`src/rtl/usb_pkg.sv`:
```
// Shared USB transmit definitions: PID codes, SYNC pattern, CRC16 constants and FSM states.
package usb_pkg;

  localparam logic [3:0] PID_ACK   = 4'b0010;
  localparam logic [3:0] PID_NAK   = 4'b1010;
  localparam logic [3:0] PID_STALL = 4'b1110;
  localparam logic [3:0] PID_DATA0 = 4'b0011;
  localparam logic [3:0] PID_DATA1 = 4'b1011;

  // Bit 0 goes on the wire first: seven 0s then a 1.
  localparam logic [7:0] SYNC_PATTERN = 8'b1000_0000;

  localparam logic [15:0] CRC16_POLY = 16'h8005;
  localparam logic [15:0] CRC16_INIT = 16'hFFFF;

  typedef enum logic [2:0] {
    ST_IDLE,
    ST_SYNC,
    ST_PID,
    ST_DATA,
    ST_CRC,
    ST_EOP
  } tx_state_t;

  function automatic logic is_data_pid(input logic [3:0] pid);
    return (pid == PID_DATA0) || (pid == PID_DATA1);
  endfunction

  function automatic logic [15:0] reflect16(input logic [15:0] v);
    logic [15:0] r;
    for (int i = 0; i < 16; i++) r[i] = v[15-i];
    return r;
  endfunction

endpackage

```
`src/rtl/usb_crc16_ser.sv`:
```
// Serial CRC16 over an LSB-first bit stream; register bit 0 holds the x^15 term so the
// complemented output is shifted onto the wire LSB first.
module usb_crc16_ser
  import usb_pkg::*;
(
  input  logic        clk,
  input  logic        rst_n,
  input  logic        en,
  input  logic        clr,
  input  logic        bit_in,
  output logic [15:0] crc_out
);

  localparam logic [15:0] POLY_REFL = reflect16(CRC16_POLY);

  logic [15:0] crc;

  always_ff @(posedge clk or negedge rst_n) begin
    if (!rst_n) begin
      crc <= CRC16_INIT;
    end else if (clr) begin
      crc <= CRC16_INIT;
    end else if (en) begin
      crc <= (crc >> 1) ^ (((crc[0] ^ bit_in) == 1'b1) ? POLY_REFL : 16'h0000);
    end
  end

  assign crc_out = ~crc;

endmodule

```
`src/rtl/usb_tx_packet.sv`:
```
// Bit-serial USB packet transmitter: SYNC, PID, optional payload + CRC16, bit stuffing, EOP.
// Optional USB_TX_AUTO_TOGGLE_EN replaces bit 3 of data PIDs with an internal DATA0/DATA1 toggle.
module usb_tx_packet
  import usb_pkg::*;
#(
  parameter int MAX_BYTES = 8,
  parameter int EOP_BITS  = 3,
  parameter int CNT_W     = $clog2(MAX_BYTES + 1)
) (
  input  logic             useClk,
  input  logic             nReset,
  input  logic             checkData,
  input  logic             startReq,
  input  logic [3:0]       pidCode,
  input  logic [CNT_W-1:0] byteCount,
  input  logic [7:0]       txByte,
  input  logic             txByteValid,
`ifdef USB_TX_AUTO_TOGGLE_EN
  input  logic             toggleClr,
`endif
  output logic             txByteReady,
  output logic             txBit,
  output logic             txOe,
  output logic             txEop,
  output logic             busy,
  output logic             done,
  output logic             underrun
);

  localparam logic [7:0]       EOP_LAST = 8'(EOP_BITS - 1);
  localparam logic [CNT_W-1:0] CNT_MAX  = CNT_W'(MAX_BYTES);

  tx_state_t        state, state_nxt;
  logic [7:0]       idx, idx_nxt;
  logic [2:0]       ones_cnt;
  logic [3:0]       pid_q, pid_eff;
  logic [7:0]       pid_byte;
  logic             is_data_q;
  logic [CNT_W-1:0] bytes_left, cnt_clamped;
  logic [7:0]       data_sr;
  logic [15:0]      crc_out;
  logic             stuff_now, seg_last, start, want_byte, load_byte, underrun_nxt, finish;
  logic             bit_nxt, oe_nxt, eop_nxt, crc_en;

`ifdef USB_TX_AUTO_TOGGLE_EN
  logic toggle, underrun_seen;

  assign pid_eff = is_data_pid(pidCode) ? {toggle, pidCode[2:0]} : pidCode;

  always_ff @(posedge useClk or negedge nReset) begin
    if (!nReset) begin
      toggle        <= 1'b0;
      underrun_seen <= 1'b0;
    end else if (checkData) begin
      if (toggleClr) begin
        toggle <= 1'b0;
      end else if (finish && is_data_q && !underrun_seen) begin
        toggle <= ~toggle;
      end
      if (start) begin
        underrun_seen <= 1'b0;
      end else if (underrun_nxt) begin
        underrun_seen <= 1'b1;
      end
    end
  end
`else
  assign pid_eff = pidCode;
`endif

  assign cnt_clamped = (byteCount > CNT_MAX) ? CNT_MAX : byteCount;
  assign pid_byte    = {~pid_q, pid_q};
  // Six 1s in a row force a 0 into the next slot; the source stream holds its position.
  assign stuff_now   = (ones_cnt == 3'd6) && (state inside {ST_SYNC, ST_PID, ST_DATA, ST_CRC});

  always_comb begin
    seg_last = 1'b0;
    case (state)
      ST_SYNC, ST_PID, ST_DATA: seg_last = (idx == 8'd7);
      ST_CRC:                   seg_last = (idx == 8'd15);
      ST_EOP:                   seg_last = (idx == EOP_LAST);
      default:                  seg_last = 1'b0;
    endcase
  end

  // Next-state logic.
  always_comb begin
    state_nxt    = state;
    idx_nxt      = idx;
    start        = 1'b0;
    want_byte    = 1'b0;
    load_byte    = 1'b0;
    underrun_nxt = 1'b0;
    finish       = 1'b0;
    case (state)
      ST_IDLE: begin
        if (startReq) begin
          start     = 1'b1;
          state_nxt = ST_SYNC;
          idx_nxt   = 8'd0;
        end
      end
      ST_EOP: begin
        if (seg_last) begin
          state_nxt = ST_IDLE;
          idx_nxt   = 8'd0;
          finish    = 1'b1;
        end else begin
          idx_nxt = idx + 8'd1;
        end
      end
      default: begin
        if (stuff_now) begin
          state_nxt = state;
        end else if (!seg_last) begin
          idx_nxt = idx + 8'd1;
        end else begin
          idx_nxt = 8'd0;
          case (state)
            ST_SYNC: state_nxt = ST_PID;
            ST_PID: begin
              if (!is_data_q)           state_nxt = ST_EOP;
              else if (bytes_left != 0) want_byte = 1'b1;
              else                      state_nxt = ST_CRC;
            end
            ST_DATA: begin
              if (bytes_left != 0) want_byte = 1'b1;
              else                 state_nxt = ST_CRC;
            end
            default: state_nxt = ST_EOP;
          endcase
        end
      end
    endcase
    // A missing byte abandons the payload and closes the packet without CRC.
    if (want_byte) begin
      if (txByteValid) begin
        state_nxt = ST_DATA;
        load_byte = 1'b1;
      end else begin
        state_nxt    = ST_EOP;
        underrun_nxt = 1'b1;
      end
    end
  end

  // Output decode: the bit to present after this strobe.
  always_comb begin
    bit_nxt = 1'b0;
    oe_nxt  = 1'b1;
    eop_nxt = 1'b0;
    crc_en  = 1'b0;
    if (!stuff_now) begin
      case (state_nxt)
        ST_IDLE: oe_nxt = 1'b0;
        ST_SYNC: bit_nxt = SYNC_PATTERN[idx_nxt[2:0]];
        ST_PID:  bit_nxt = pid_byte[idx_nxt[2:0]];
        ST_DATA: begin
          bit_nxt = load_byte ? txByte[0] : data_sr[idx_nxt[2:0]];
          crc_en  = 1'b1;
        end
        ST_CRC:  bit_nxt = crc_out[idx_nxt[3:0]];
        default: eop_nxt = 1'b1;
      endcase
    end
  end

  always_ff @(posedge useClk or negedge nReset) begin
    if (!nReset) begin
      state       <= ST_IDLE;
      idx         <= 8'd0;
      ones_cnt    <= 3'd0;
      pid_q       <= 4'd0;
      is_data_q   <= 1'b0;
      bytes_left  <= '0;
      data_sr     <= 8'd0;
      txBit       <= 1'b0;
      txOe        <= 1'b0;
      txEop       <= 1'b0;
      busy        <= 1'b0;
      txByteReady <= 1'b0;
      done        <= 1'b0;
      underrun    <= 1'b0;
    end else begin
      txByteReady <= checkData & load_byte;
      done        <= checkData & finish;
      underrun    <= checkData & underrun_nxt;
      if (checkData) begin
        state    <= state_nxt;
        idx      <= idx_nxt;
        txBit    <= bit_nxt;
        txOe     <= oe_nxt;
        txEop    <= eop_nxt;
        busy     <= (state_nxt != ST_IDLE);
        ones_cnt <= (bit_nxt && state_nxt != ST_EOP && state_nxt != ST_IDLE) ?
                    ones_cnt + 3'd1 : 3'd0;
        if (start) begin
          pid_q      <= pid_eff;
          is_data_q  <= is_data_pid(pidCode);
          bytes_left <= is_data_pid(pidCode) ? cnt_clamped : '0;
        end
        if (load_byte) begin
          data_sr    <= txByte;
          bytes_left <= bytes_left - CNT_W'(1);
        end
      end
    end
  end

  usb_crc16_ser u_crc (
    .clk     (useClk),
    .rst_n   (nReset),
    .en      (checkData & crc_en),
    .clr     (checkData & start),
    .bit_in  (bit_nxt),
    .crc_out (crc_out)
  );

endmodule

```
`config.mk`:
```
export PLATFORM = ihp-sg13g2
export DESIGN_NAME = usb_tx_packet
export DESIGN_NICKNAME = d
export VERILOG_FILES = /design/src/rtl/usb_pkg.sv /design/src/rtl/usb_crc16_ser.sv /design/src/rtl/usb_tx_packet.sv
export SDC_FILE = /design/constraint.sdc
export NUM_CORES = 1
export LEC_CHECK = 0
export BUFFER_PORTS_ARGS = -buffer_cell sg13g2_buf_4
export CORE_MARGIN = 20
export CORE_UTILIZATION = 32
export CTS_CLUSTER_SIZE = 5
export DETAILED_ROUTE_END_ITERATION = 7
export HOLD_SLACK_MARGIN = 0.06
export SKIP_LAST_GASP = 1
export SLEW_MARGIN = 20
export SYNTH_ARGS = -nofsm -noshare
export SYNTH_HDL_FRONTEND = slang
export SYNTH_HIERARCHICAL = 1
export SYNTH_SLANG_ARGS = --single-unit
```
`constraint.sdc`:
```
create_clock -name useClk -period 2.2 [get_ports useClk]
set_input_delay 0.33 -clock useClk [delete_from_list [all_inputs] [get_ports useClk]]
set_output_delay 0.33 -clock useClk [all_outputs]
set_load 0.03 [all_outputs]
```
`ihp-sg13g2_excerpts/config.mk`:
```
# Some lines of ihp-sg13g2/config.mk
# The design's config.mk overrides what is set with ?=.
export DONT_USE_CELLS += \
sg13g2_lgcp_1 \
sg13g2_sighold \
sg13g2_slgcp_1 \
sg13g2_dfrbp_2
export CORE_MARGIN ?= 17.5
export PLACE_DENSITY ?= 0.65
export MIN_ROUTING_LAYER    ?= Metal2
export MAX_ROUTING_LAYER    ?= Metal5
```
`ihp-sg13g2_excerpts/tech.lef`:
```
# Some lines of ihp-sg13g2/lef/sg13g2_tech.lef
LAYER Metal1
  TYPE ROUTING ;
  DIRECTION HORIZONTAL ;
  PITCH 0.42 ;
  WIDTH 0.16 ;
END Metal1
LAYER Metal2
  TYPE ROUTING ;
  DIRECTION VERTICAL ;
  PITCH 0.48 ;
  WIDTH 0.20 ;
END Metal2
LAYER Metal3
  TYPE ROUTING ;
  DIRECTION HORIZONTAL ;
  PITCH 0.42 ;
  WIDTH 0.20 ;
END Metal3
LAYER Metal4
  TYPE ROUTING ;
  DIRECTION VERTICAL ;
  PITCH 0.48 ;
  WIDTH 0.20 ;
END Metal4
LAYER Metal5
  TYPE ROUTING ;
  DIRECTION HORIZONTAL ;
  PITCH 0.42 ;
  WIDTH 0.20 ;
END Metal5
# Some lines of ihp-sg13g2/lef/sg13g2_stdcell.lef
SITE CoreSite
  CLASS CORE ;
  SIZE 0.48 BY 3.78 ;
END CoreSite
```
`ihp-sg13g2_excerpts/setRC.tcl`:
```
# Some lines of ihp-sg13g2/setRC.tcl
# kohm/um and pF/um, for estimates until the routed wires are extracted.
set_layer_rc -layer Metal2 -resistance 2.53519E-03 -capacitance 1.69121E-04
set_layer_rc -layer Metal3 -resistance 1.54329E-03 -capacitance 1.82832E-04
set_layer_rc -layer Metal4 -resistance 6.31424E-04 -capacitance 1.66454E-04
set_layer_rc -layer Metal5 -resistance 6.84051E-04 -capacitance 8.57431E-05
set_wire_rc -signal -resistance 2.07259E-03 -capacitance 1.73072E-04
set_wire_rc -clock -resistance 2.48603E-03 -capacitance 1.44812E-04
```
`ihp-sg13g2_excerpts/cells.lib`:
```
/* An excerpt, not the whole library; the values are those that the flow read. It holds, for a
   selection of cell families, the type with the most total area after synthesis of the first run.
   Some cells of the worst setup path after layout of the first run are included. Some of that
   path's arcs have their delay table, in full. Further tables are examples, with their first few
   index points only. Everything else is left out. */
/* ihp-sg13g2/lib/sg13g2_stdcell_typ_1p20V_25C.lib */
library (sg13g2_stdcell_typ_1p20V_25C) {
  delay_model : table_lookup;
  capacitive_load_unit (1,pf);
  leakage_power_unit : "1pW";
  time_unit : "1ns";
  voltage_unit : "1V";
  nom_temperature : 25;
  nom_voltage : 1.2;
  operating_conditions (sg13g2_stdcell_typ_1p20V_25C) {
    process : 1;
    temperature : 25;
    voltage : 1.2;
  }
  lu_table_template (TIMING_DELAY_7x7ds1) {
    variable_1 : input_net_transition;
    variable_2 : total_output_net_capacitance;
  }
  power_lut_template (passive_POWER_7x1ds1) {
    variable_1 : input_transition_time;
  }
  cell (sg13g2_a21oi_2) {
    area : 14.5152;
    pin (Y) {
      direction : "output";
      function : "!((A1*A2)+B1)";
      timing () {
        related_pin : "A2";
        timing_sense : negative_unate;
        timing_type : combinational;
        cell_rise (TIMING_DELAY_7x7ds1) {
          index_1 ("0.0186, 0.0966, 0.174, 0.3294, 0.6408, 1.263, 2.5074");
          index_2 ("0.001, 0.0468, 0.078, 0.1296, 0.216, 0.36, 0.6");
          values ( \
            "0.0509954, 0.185723, 0.276053, 0.425305, 0.674506, 1.09062, 1.78287", \
            "0.0785486, 0.218856, 0.309313, 0.458601, 0.708429, 1.12431, 1.81796", \
            "0.0945351, 0.246691, 0.338073, 0.487466, 0.737381, 1.15398, 1.84574", \
            "0.115043, 0.29586, 0.39299, 0.545452, 0.796008, 1.21197, 1.90491", \
            "0.139365, 0.374467, 0.487033, 0.653668, 0.913164, 1.33236, 2.02566", \
            "0.166534, 0.485578, 0.62723, 0.82579, 1.11708, 1.55978, 2.26214", \
            "0.203125, 0.633946, 0.824522, 1.08217, 1.43557, 1.9471, 2.70491" \
          );
        }
      }
    }
    pin (A1) {
      direction : "input";
      capacitance : 0.00581304;
    }
    pin (A2) {
      direction : "input";
      capacitance : 0.00608028;
    }
    pin (B1) {
      direction : "input";
      capacitance : 0.00564011;
    }
  }
  cell (sg13g2_dfrbpq_1) {
    area : 48.9888;
    cell_leakage_power : 510.516;
    pin (Q) {
      direction : "output";
      function : "IQ";
    }
    pin (CLK) {
      direction : "input";
      capacitance : 0.00276968;
      internal_power () {
        rise_power (passive_POWER_7x1ds1) {
          index_1 ("0.0186, 0.0966, 0.174");
          values ( \
            "0.0110468, 0.0106605, 0.0106869" \
          );
        }
      }
    }
    pin (D) {
      direction : "input";
      capacitance : 0.00141962;
    }
    pin (RESET_B) {
      direction : "input";
      capacitance : 0.00508666;
    }
    ff (IQ,IQN) {
      clear : "RESET_B'";
      clocked_on : "CLK";
      next_state : "D";
    }
  }
  cell (sg13g2_mux2_1) {
    area : 18.144;
    cell_leakage_power : 246.339;
    pin (X) {
      direction : "output";
      function : "(!S*A0)+(S*A1)";
    }
    pin (A0) {
      direction : "input";
      capacitance : 0.00278055;
    }
    pin (A1) {
      direction : "input";
      capacitance : 0.00288461;
    }
    pin (S) {
      direction : "input";
      capacitance : 0.00505031;
    }
  }
  cell (sg13g2_nand2_1) {
    area : 7.2576;
    cell_leakage_power : 81.2456;
    pin (Y) {
      direction : "output";
      function : "!(A*B)";
    }
    pin (A) {
      direction : "input";
      capacitance : 0.00288593;
    }
    pin (B) {
      direction : "input";
      capacitance : 0.00297812;
    }
  }
  cell (sg13g2_nand3_1) {
    area : 9.072;
    pin (Y) {
      direction : "output";
      function : "!(A*B*C)";
      timing () {
        related_pin : "C";
        timing_sense : negative_unate;
        timing_type : combinational;
        cell_fall (TIMING_DELAY_7x7ds1) {
          index_1 ("0.0186, 0.0966, 0.174, 0.3294, 0.6408, 1.263, 2.5074");
          index_2 ("0.001, 0.0234, 0.039, 0.0648, 0.108, 0.18, 0.3");
          values ( \
            "0.0571511, 0.192513, 0.285443, 0.439264, 0.696317, 1.12471, 1.839", \
            "0.0828929, 0.223763, 0.317191, 0.471129, 0.728545, 1.15743, 1.87152", \
            "0.099889, 0.250183, 0.344842, 0.499122, 0.756678, 1.18554, 1.8998", \
            "0.123249, 0.295429, 0.395541, 0.55316, 0.811579, 1.24064, 1.95658", \
            "0.153729, 0.37037, 0.482429, 0.65214, 0.919915, 1.35218, 2.06685", \
            "0.191117, 0.4857, 0.621321, 0.817591, 1.11162, 1.56554, 2.29138", \
            "0.248953, 0.650458, 0.832689, 1.07665, 1.42319, 1.93123, 2.70611" \
          );
        }
      }
    }
    pin (A) {
      direction : "input";
      capacitance : 0.00287977;
    }
    pin (B) {
      direction : "input";
      capacitance : 0.00300949;
    }
    pin (C) {
      direction : "input";
      capacitance : 0.00297917;
    }
  }
  cell (sg13g2_o21ai_1) {
    area : 9.072;
    cell_leakage_power : 126.64;
    pin (Y) {
      direction : "output";
      function : "!((A1+A2)*B1)";
    }
    pin (A1) {
      direction : "input";
      capacitance : 0.00337155;
    }
    pin (A2) {
      direction : "input";
      capacitance : 0.0033406;
    }
    pin (B1) {
      direction : "input";
      capacitance : 0.00320963;
    }
  }
}
```
**Cells and area after synthesis of the first run, for the excerpt's cell types**

Instances and area:

| cell type | count | area (um^2) |
|---|---|---|
| dfrbpq_1 | 53 | 2596.4 |
| mux2_1 | 20 | 362.9 |
| o21ai_1 | 37 | 335.7 |
| nand2_1 | 46 | 333.8 |
| nand3_1 | 11 | 99.8 |
| a21oi_2 | 1 | 14.5 |
| types not in the excerpt (31) | 266 | 2657.6 |
| all cells | 434 | 6400.7 |

**Worst setup path after layout of the first run, arc by arc**

Extracted parasitics: loads include the wires, and delays are computed at the effective capacitance, not at the whole load.

- Path type: flip-flop to flip-flop
- Launch clock arrival: 0.1783 ns

Arcs:

| cell type | pins | transitions | wire delay to the input (ns) | input transition (ns) | fanout | load (pF) | arc delay (ns) | output arrival (ns) |
|---|---|---|---|---|---|---|---|---|
| dfrbpq_2 | CLK -> Q | rise -> fall | 0.0000 | 0.0297 | 4 | 0.0241 | 0.2034 | 0.3816 |
| nor4_2 | A -> Y | fall -> rise | 0.0006 | 0.0495 | 1 | 0.0103 | 0.1772 | 0.5594 |
| nand2_2 | A -> Y | rise -> fall | 0.0002 | 0.1477 | 4 | 0.0188 | 0.1096 | 0.6692 |
| buf_1 | A -> X | fall -> fall | 0.0004 | 0.0855 | 2 | 0.0116 | 0.1075 | 0.7770 |
| buf_1 | A -> X | fall -> fall | 0.0002 | 0.0459 | 1 | 0.0047 | 0.0734 | 0.8507 |
| nor3_1 | A -> Y | fall -> rise | 0.0000 | 0.0252 | 2 | 0.0105 | 0.1632 | 1.0139 |
| nand3_1 | C -> Y | rise -> fall | 0.0002 | 0.1672 | 1 | 0.0033 | 0.1136 | 1.1277 |
| nor2b_1 | B_N -> Y | fall -> fall | 0.0000 | 0.0698 | 2 | 0.0068 | 0.0949 | 1.2227 |
| or3_1 | C -> X | fall -> fall | 0.0001 | 0.0364 | 3 | 0.0142 | 0.1633 | 1.3861 |
| nor4_2 | B -> Y | fall -> rise | 0.0001 | 0.0677 | 1 | 0.0098 | 0.1752 | 1.5614 |
| nand3b_1 | C -> Y | rise -> fall | 0.0002 | 0.1440 | 2 | 0.0116 | 0.1652 | 1.7267 |
| a21oi_2 | A2 -> Y | fall -> rise | 0.0001 | 0.1243 | 3 | 0.0197 | 0.1432 | 1.8700 |
| xnor2_1 | A -> Y | rise -> rise | 0.0005 | 0.1100 | 2 | 0.0121 | 0.1534 | 2.0238 |
| xnor2_1 | A -> Y | rise -> rise | 0.0001 | 0.1341 | 1 | 0.0040 | 0.1236 | 2.1475 |
| a21oi_1 | A2 -> Y | rise -> fall | 0.0000 | 0.0774 | 1 | 0.0028 | 0.0735 | 2.2210 |

- Arrival time: 2.2210 ns
- Data required time: 2.2534 ns
- Path slack: 0.0324 ns

==> flow_metrics.py, run 1 <==
metrics = {
    "power": {
        "p_seq_share_pct": 38.6,
        "swShare_pct": 35.0,
        "power_switching_mw": 1.57,
        "power.internal_mw": 2.91,
        "p_clk_share_pct": 12.1,
        "leakagePower_nw": 779,
        "combPwrFrac_pct": 49.3,
        "peakVddDrop_mv": 7.49,
        "power_density_nw_per_um2": 606,
    },
    "die": {
        "io_pins": 28,
        "die-width_um": 181,
        "die_area_um2": 32900,
        "nWellTaps": 0,
        "die_h_um": 181,
        "core_um2": 19200,
        "rows": 36,
        "start_util_pct": 33.3,
    },
    "sta": {
        "setup_violations": 0,
        "finalMaxSlewViolations": 0,
        "hold_slack_ps": 293,
        "tightest_slew_ps": 310,
        "fin_crit_ps": 2170,
        "clock_skew_ps": 6.87,
        "rsz0062_at_grt": "true",
        "drv_fanout": 0,
        "hold_violations": 0,
        "post-route-period-util_pct": 98.5,
        "max_freq_mhz": 461,
        "max-slew-margin-rel_pct": 87.6,
        "tns_ps": 0,
    },
    "clock_tree": {
        "h-tree-depth": 3,
        "cts-root-buf": "buf_8",
        "clock_latency_ps": 180,
        "path_clk_slew_ps": 30,
        "ctsHoldBuffers": 0,
        "cts_sinks": 53,
        "cts_tree": "done",
        "numCtsBuffers": 9,
        "cts.path.max_buffers": 2,
    },
    "critical_path": {
        "crit_start": "idx[4]",
        "r2r-end": "u_crc/crc[13]",
        "cp-endpoint": "u_crc/crc[13]",
        "path_cells": "nor4_2 > nand2_2 > buf_1 > buf_1 > nor3_1 > nand3_1 > nor2b_1 > or3_1 > nor4_2 > nand3b_1 > a21oi_2 > xnor2_1 > xnor2_1 > a21oi_1",
        "crit_required_ps": 2250,
        "max_stage_delay_ps": 200,
        "rr_startpoint": "idx[4]",
        "cp_max_fo": 4,
        "endpoint_kind": "flop",
        "r2r_cells": 14,
        "slowest_stage": "dfrbpq_2",
        "critical_path_class": "reg -> reg",
        "cp_data_arrival_time_ps": 2220,
        "critPathLaunchType": "flop",
        "regToRegSetupSlack_ps": 30,
    },
    "global_routing": {
        "grt_max_degree": 9,
        "grt_use_total_pct": 5.22,
        "grt_pass1_wl_mm": 20.4,
        "antenna_found_initial": 0,
        "grt_pass1_vias": 3327,
        "grt_overflow": 0,
    },
    "yosys": {
        "ys_ff_latch": 53,
        "synthCells": 434,
        "synth-main-ff-cell": "dfrbpq_1",
        "synth.area.top_cells": "dfrbpq_1, mux2_1, o21ai_1",
        "ys_seq_area_share_pct": 40.6,
        "yosys.area.top_type_share_pct": 40.6,
        "yosys.area.top_type": "dfrbpq_1",
        "synth_area_per_cell_um2": 14.7,
        "netlist_area_um2": 6400,
        "synth_fp_nets": 455,
        "ys_types": 37,
        "yosys_warnings": 4,
    },
    "routing": {
        "dr.pass1.iters": 4,
        "wl_mm": 13.0,
        "viasPerCell": 6.56,
        "wl_metal2_mm": 7.05,
        "wl_metal3_mm": 5.45,
        "vias": 3442,
        "routedWlPerCell_um": 24.8,
        "drc": 0,
        "dr_wl_metal4_um": 535,
        "drtIter0Drc": 204,
        "final_antenna_net_count": 0,
    },
    "layout": {
        "drive_above_1_share_pct": 14.9,
        "final_common_cell": "buf_1",
        "diodes": 0,
        "layout_common_cells": "buf_1, dfrbpq_1, nor2_1, nand2_1, o21ai_1",
        "nFillCells": 1208,
        "fin_nets": 545,
        "area_growth_pct": 15.4,
    },
    "hold_path": {
        "hold_class": "reg -> reg",
        "holdPathStages": 2,
    },
    "placement": {
        "gp_congestion": 0.465,
        "hpwl_mm": 9.98,
        "port_buffers": 27,
    },
    "run": {
        "drv_cap": 0,
    },
    "outcome": {
        "status": "completed",
    },
}
-- power groups by stage --
stage,registers (mW),clock network (mW),logic [mW]
after floorplan,1.70,0,1.55
after global placement,1.73,0,1.93
after detailed placement,1.74,0,1.95
after CTS,1.72,0.555,1.96
after global routing,1.75,0.590,2.39
final,1.73,0.544,2.21
-- sequential cells by signal, indices dropped and copies added, names as in the netlist --
name         cells
bytes_left       4
data_sr          8
done             1
idx              8
is_data_q        1
ones_cnt         3
pid_q            4
state            3
txBit            1
txByteReady      1
txEop            1
txOe             1
u_crc/crc       16
underrun         1
-- worst max-delay path, delay by kind of cell, from the launching register on --
family | cells | cell delay (ps)
AND/OR/NAND/NOR | 8 | 1160
XOR/XNOR | 2 | 270
AO/OA/AOI/OAI | 2 | 210
flip-flops | 1 | 200
buffers and inverters | 2 | 180
-- layer usage --
| layer | part of all wire (%) | up-vias | track usage, % |
|---|---|---|---|
| Metal5 | 0 | - | 0 |
| Metal2 | 54 | 1604 | 13.5 |
| Metal4 | 4.1 | 0 | 0.136 |
| Metal1 | - | 1734 | - |
| Metal3 | 42 | 104 | 7.89 |
-- cell type report --
type / instances / area (µm²) / share of cell area, %
clock buffers: 9 / 212 / 2.87
multi-input cells: 334 / 3380 / 45.8
inverters: 21 / 114 / 1.55
flip-flops and latches: 53 / 2610 / 35.3
clock inverters: 3 / 16.3 / 0.221
repair buffers: 105 / 1060 / 14.3
-- how the worst min path moves through the flow --
| stage | endpoint | from |
|---|---|---|
| 6_report | is_data_q | is_data_q |
| 5_1_grt | data_sr[2] | txByte[2] |
| 4_1_cts | is_data_q | is_data_q |
| 3_5_place_dp | is_data_q | is_data_q |
| 3_3_place_gp | is_data_q | is_data_q |
| 2_1_floorplan | is_data_q | is_data_q |
-- cell usage after synthesis, drive strengths merged (11+ instances only) --
cell    count
dfrbpq     53
nand2      49
nor2       47
o21ai      37
a21oi      28
buf        26
nand2b     24
inv        21
mux2       21
nor3       21
a22oi      14
nand3      11
nor2b      11
-- timing repair --
action | 4_1_cts | 5_1_grt
endpoints found under the hold margin | 0 | 0
pin swaps | 1 | 18
setup endpoints to repair | 3 | 6
setup buffers | 1 | 15
gates resized for setup | 1 | 26
-- cells by family after synthesis --
group,after synthesis,share of synthesized area (%)
simple gates,207,28.8
compound gates,98,15.7
flops,53,40.6
buf+inv,47,7.09
mux,21,5.98
xor+xnor,8,1.81
-- through the flow --
stage / power [mW] / utilization (%) / area (µm²) / std cells / setup WS [ps]
floorplan: 3.25 / - / 6400 / 434 / 244
global placement: 3.65 / 36.1 / 6940 / 497 / 31.8
detailed placement: 3.68 / 36.1 / 6940 / 497 / -34.6
CTS: 4.24 / 37.4 / 7180 / 510 / 5.96
global route: 4.73 / 38.5 / 7390 / 525 / -96.1
finish: 4.48 / 38.5 / 7390 / 525 / 32.4
Power figures use the tool's default switching activity.
==> run 2, diff against run 1 <==
--- a/config.mk
+++ b/config.mk
@@ -5,12 +5,14 @@
 export SDC_FILE = /design/constraint.sdc
 export NUM_CORES = 1
 export LEC_CHECK = 0
-export BUFFER_PORTS_ARGS = -buffer_cell sg13g2_buf_4
 export CORE_MARGIN = 20
 export CORE_UTILIZATION = 32
 export CTS_CLUSTER_SIZE = 5
 export DETAILED_ROUTE_END_ITERATION = 7
+export DONT_BUFFER_PORTS = 1
+export GPL_TIMING_DRIVEN = 0
 export HOLD_SLACK_MARGIN = 0.06
+export RECOVER_POWER = 25
 export SKIP_LAST_GASP = 1
 export SLEW_MARGIN = 20
 export SYNTH_ARGS = -nofsm -noshare
==> flow_metrics.py, run 2 (synthesized netlist as in run 1, its figures left out) <==
metrics = {
    "critical_path": {
        "cpMostUsedCell": "a221oi_1",
        "crit_required_ps": 2250,
        "path_cells": "nor4_2 > nand2_2 > nor4_2 > a221oi_1 > buf_8 > buf_2 > buf_4 > a221oi_1 > xor2_1 > a221oi_1 > a21oi_2 > xnor2_1 > xnor2_1 > a21oi_1",
        "cp_max_fo": 8,
        "slowest_stage": "a221oi_1",
        "critPathLaunchType": "flop",
        "max_stage_delay_ps": 240,
        "endpoint_kind": "flop",
        "cp_data_arrival_time_ps": 2270,
        "critical_path_class": "reg -> reg",
    },
    "global_routing": {
        "grt_pass1_vias": 3264,
        "antenna_found_initial": 0,
        "grt_use_total_pct": 5.48,
        "grt_overflow": 0,
        "grt_pass1_wl_mm": 21.1,
        "grt_max_degree": 54,
    },
    "layout": {
        "diodes": 0,
        "regMostFlops": "u_crc/crc",
        "instances_no_fill": 499,
        "layout_common_cells": "buf_1, dfrbpq_1, nand2_1, nor2_1, o21ai_1",
        "final_common_cell": "buf_1",
        "area_growth_pct": 12.0,
        "fin_nets": 519,
        "drive_above_1_share_pct": 13.8,
        "reg.largest.list": "u_crc/crc (16), data_sr (8), idx (8)",
        "final_area_um2": 7170,
        "largest_reg_flops": 16,
    },
    "clock_tree": {
        "h-tree-depth": 3,
        "clock_latency_ps": 180,
        "path_clk_slew_ps": 30,
        "cts_sinks": 53,
        "numCtsBuffers": 9,
        "cts.path.max_buffers": 2,
        "ctsHoldBuffers": 0,
        "cts_tree": "done",
        "cts-root-buf": "buf_8",
    },
    "routing": {
        "vias": 3380,
        "routedWlPerCell_um": 27.0,
        "wl_mm": 13.5,
        "highest-signal-layer": "Metal5",
        "drtIter0Drc": 207,
        "viasPerCell": 6.77,
        "wl_metal2_mm": 7.35,
        "final_antenna_net_count": 0,
        "drc": 0,
        "wl_metal3_mm": 5.51,
        "dr_wl_metal4_um": 555,
        "dr.pass1.iters": 4,
    },
    "outcome": {
        "status": "finished with violations",
        "violations": "negative setup slack",
    },
    "power": {
        "power_density_nw_per_um2": 638,
        "leakagePower_nw": 782,
        "peakVddDrop_mv": 9.13,
    },
    "placement": {
        "pre_cts_ws_ps": -443,
        "placed_area_um2": 6570,
        "gp_congestion": 0.458,
        "hpwl_mm": 10.0,
        "place_inst": 457,
        "port_buffers": 0,
    },
    "hold_path": {
        "hold_class": "in -> async",
    },
    "sta": {
        "fin_crit_ps": 2220,
        "hold_violations": 0,
        "setup_violations": 3,
        "rsz0062_at_grt": "true",
        "drv_fanout": 0,
        "fin_ws_ps": -16.4,
        "finalMaxSlewViolations": 0,
        "hold_slack_ps": 257,
        "tns_ps": -21.2,
        "max_freq_mhz": 451,
        "clock_skew_ps": 2.79,
        "tightest_slew_ps": 270,
        "post-route-period-util_pct": 101,
        "max-slew-margin-rel_pct": 89.2,
    },
    "die": {
        "rows": 36,
        "start_util_pct": 33.3,
        "die-width_um": 181,
        "core_um2": 19200,
        "die_h_um": 181,
        "nWellTaps": 0,
        "die_area_um2": 32900,
        "io_pins": 28,
    },
    "run": {
        "drv_cap": 0,
    },
}
## run 2: cell types whose count changed in the layout (fill, tap and decap cells not counted), moves of 2 or more
cell      change
buf_2         +2
buf_8         +4
dfrbpq_2      +2
nor2_1        -3
buf_4        -24
buf_1         -9
dfrbpq_1      -2
nor2_2        +3
## run 2: metal layers
layer | GRT usage, % | up-vias
Metal1 | - | 1687
Metal2 | 14.8 | 1593
Metal3 | 7.91 | 97
Metal4 | 0 | 3
Metal5 | 0 | -
## run 2: critical path, delay by kind of cell, from the launching register on
family / cells / cell delay [ps]
buffers and inverters: 3 / 300
XOR/XNOR: 3 / 380
AO/OA/AOI/OAI: 5 / 760
flip-flops: 1 / 200
AND/OR/NAND/NOR: 3 / 460
## run 2: power breakdown
part | internal (mW) | switching (mW)
clock | 0.305 | 0.231
combinational | 1.09 | 1.21
sequential | 1.60 | 0.149
## run 2: stage by stage
| step | util, % | total power [mW] |
|---|---|---|
| after floorplan | - | 3.25 |
| after global placement | 33.3 | 3.62 |
| after detailed placement | 34.2 | 3.74 |
| after CTS | 36.7 | 4.47 |
| after global routing | 37.3 | 4.85 |
| final | 37.3 | 4.58 |
## run 2: repair_timing
| action | CTS | global route |
|---|---|---|
| setup endpoints to repair | 20 | 22 |
| resized for setup | 30 | 13 |
| pin swaps | 22 | 15 |
| setup buffers | 21 | 17 |
## run 2: cell type report
| class | count | area [µm²] |
|---|---|---|
| multi-input cells | 334 | 3410 |
| clock inverters | 3 | 16.3 |
| plain buffers | 25 | 294 |
| fillers | 1238 | 12000 |
| clock buffers | 9 | 212 |
| inverters | 21 | 116 |
| flip-flops and latches | 53 | 2610 |
| repair buffers | 54 | 510 |
## run 2: worst paths after layout
path                             start       endpoint  slack (ps)  cells after the start
setup / recovery                idx[5]  u_crc/crc[13]         -20                     14
hold / removal                  nReset  u_crc/crc[12]         260                      0
setup reg to reg                idx[5]  u_crc/crc[13]         -20                     14
hold reg to reg              is_data_q      is_data_q         290                      2
max in group asynchronous       nReset         idx[4]        1910                      0
min in group useClk        txByteValid       underrun         270                      2
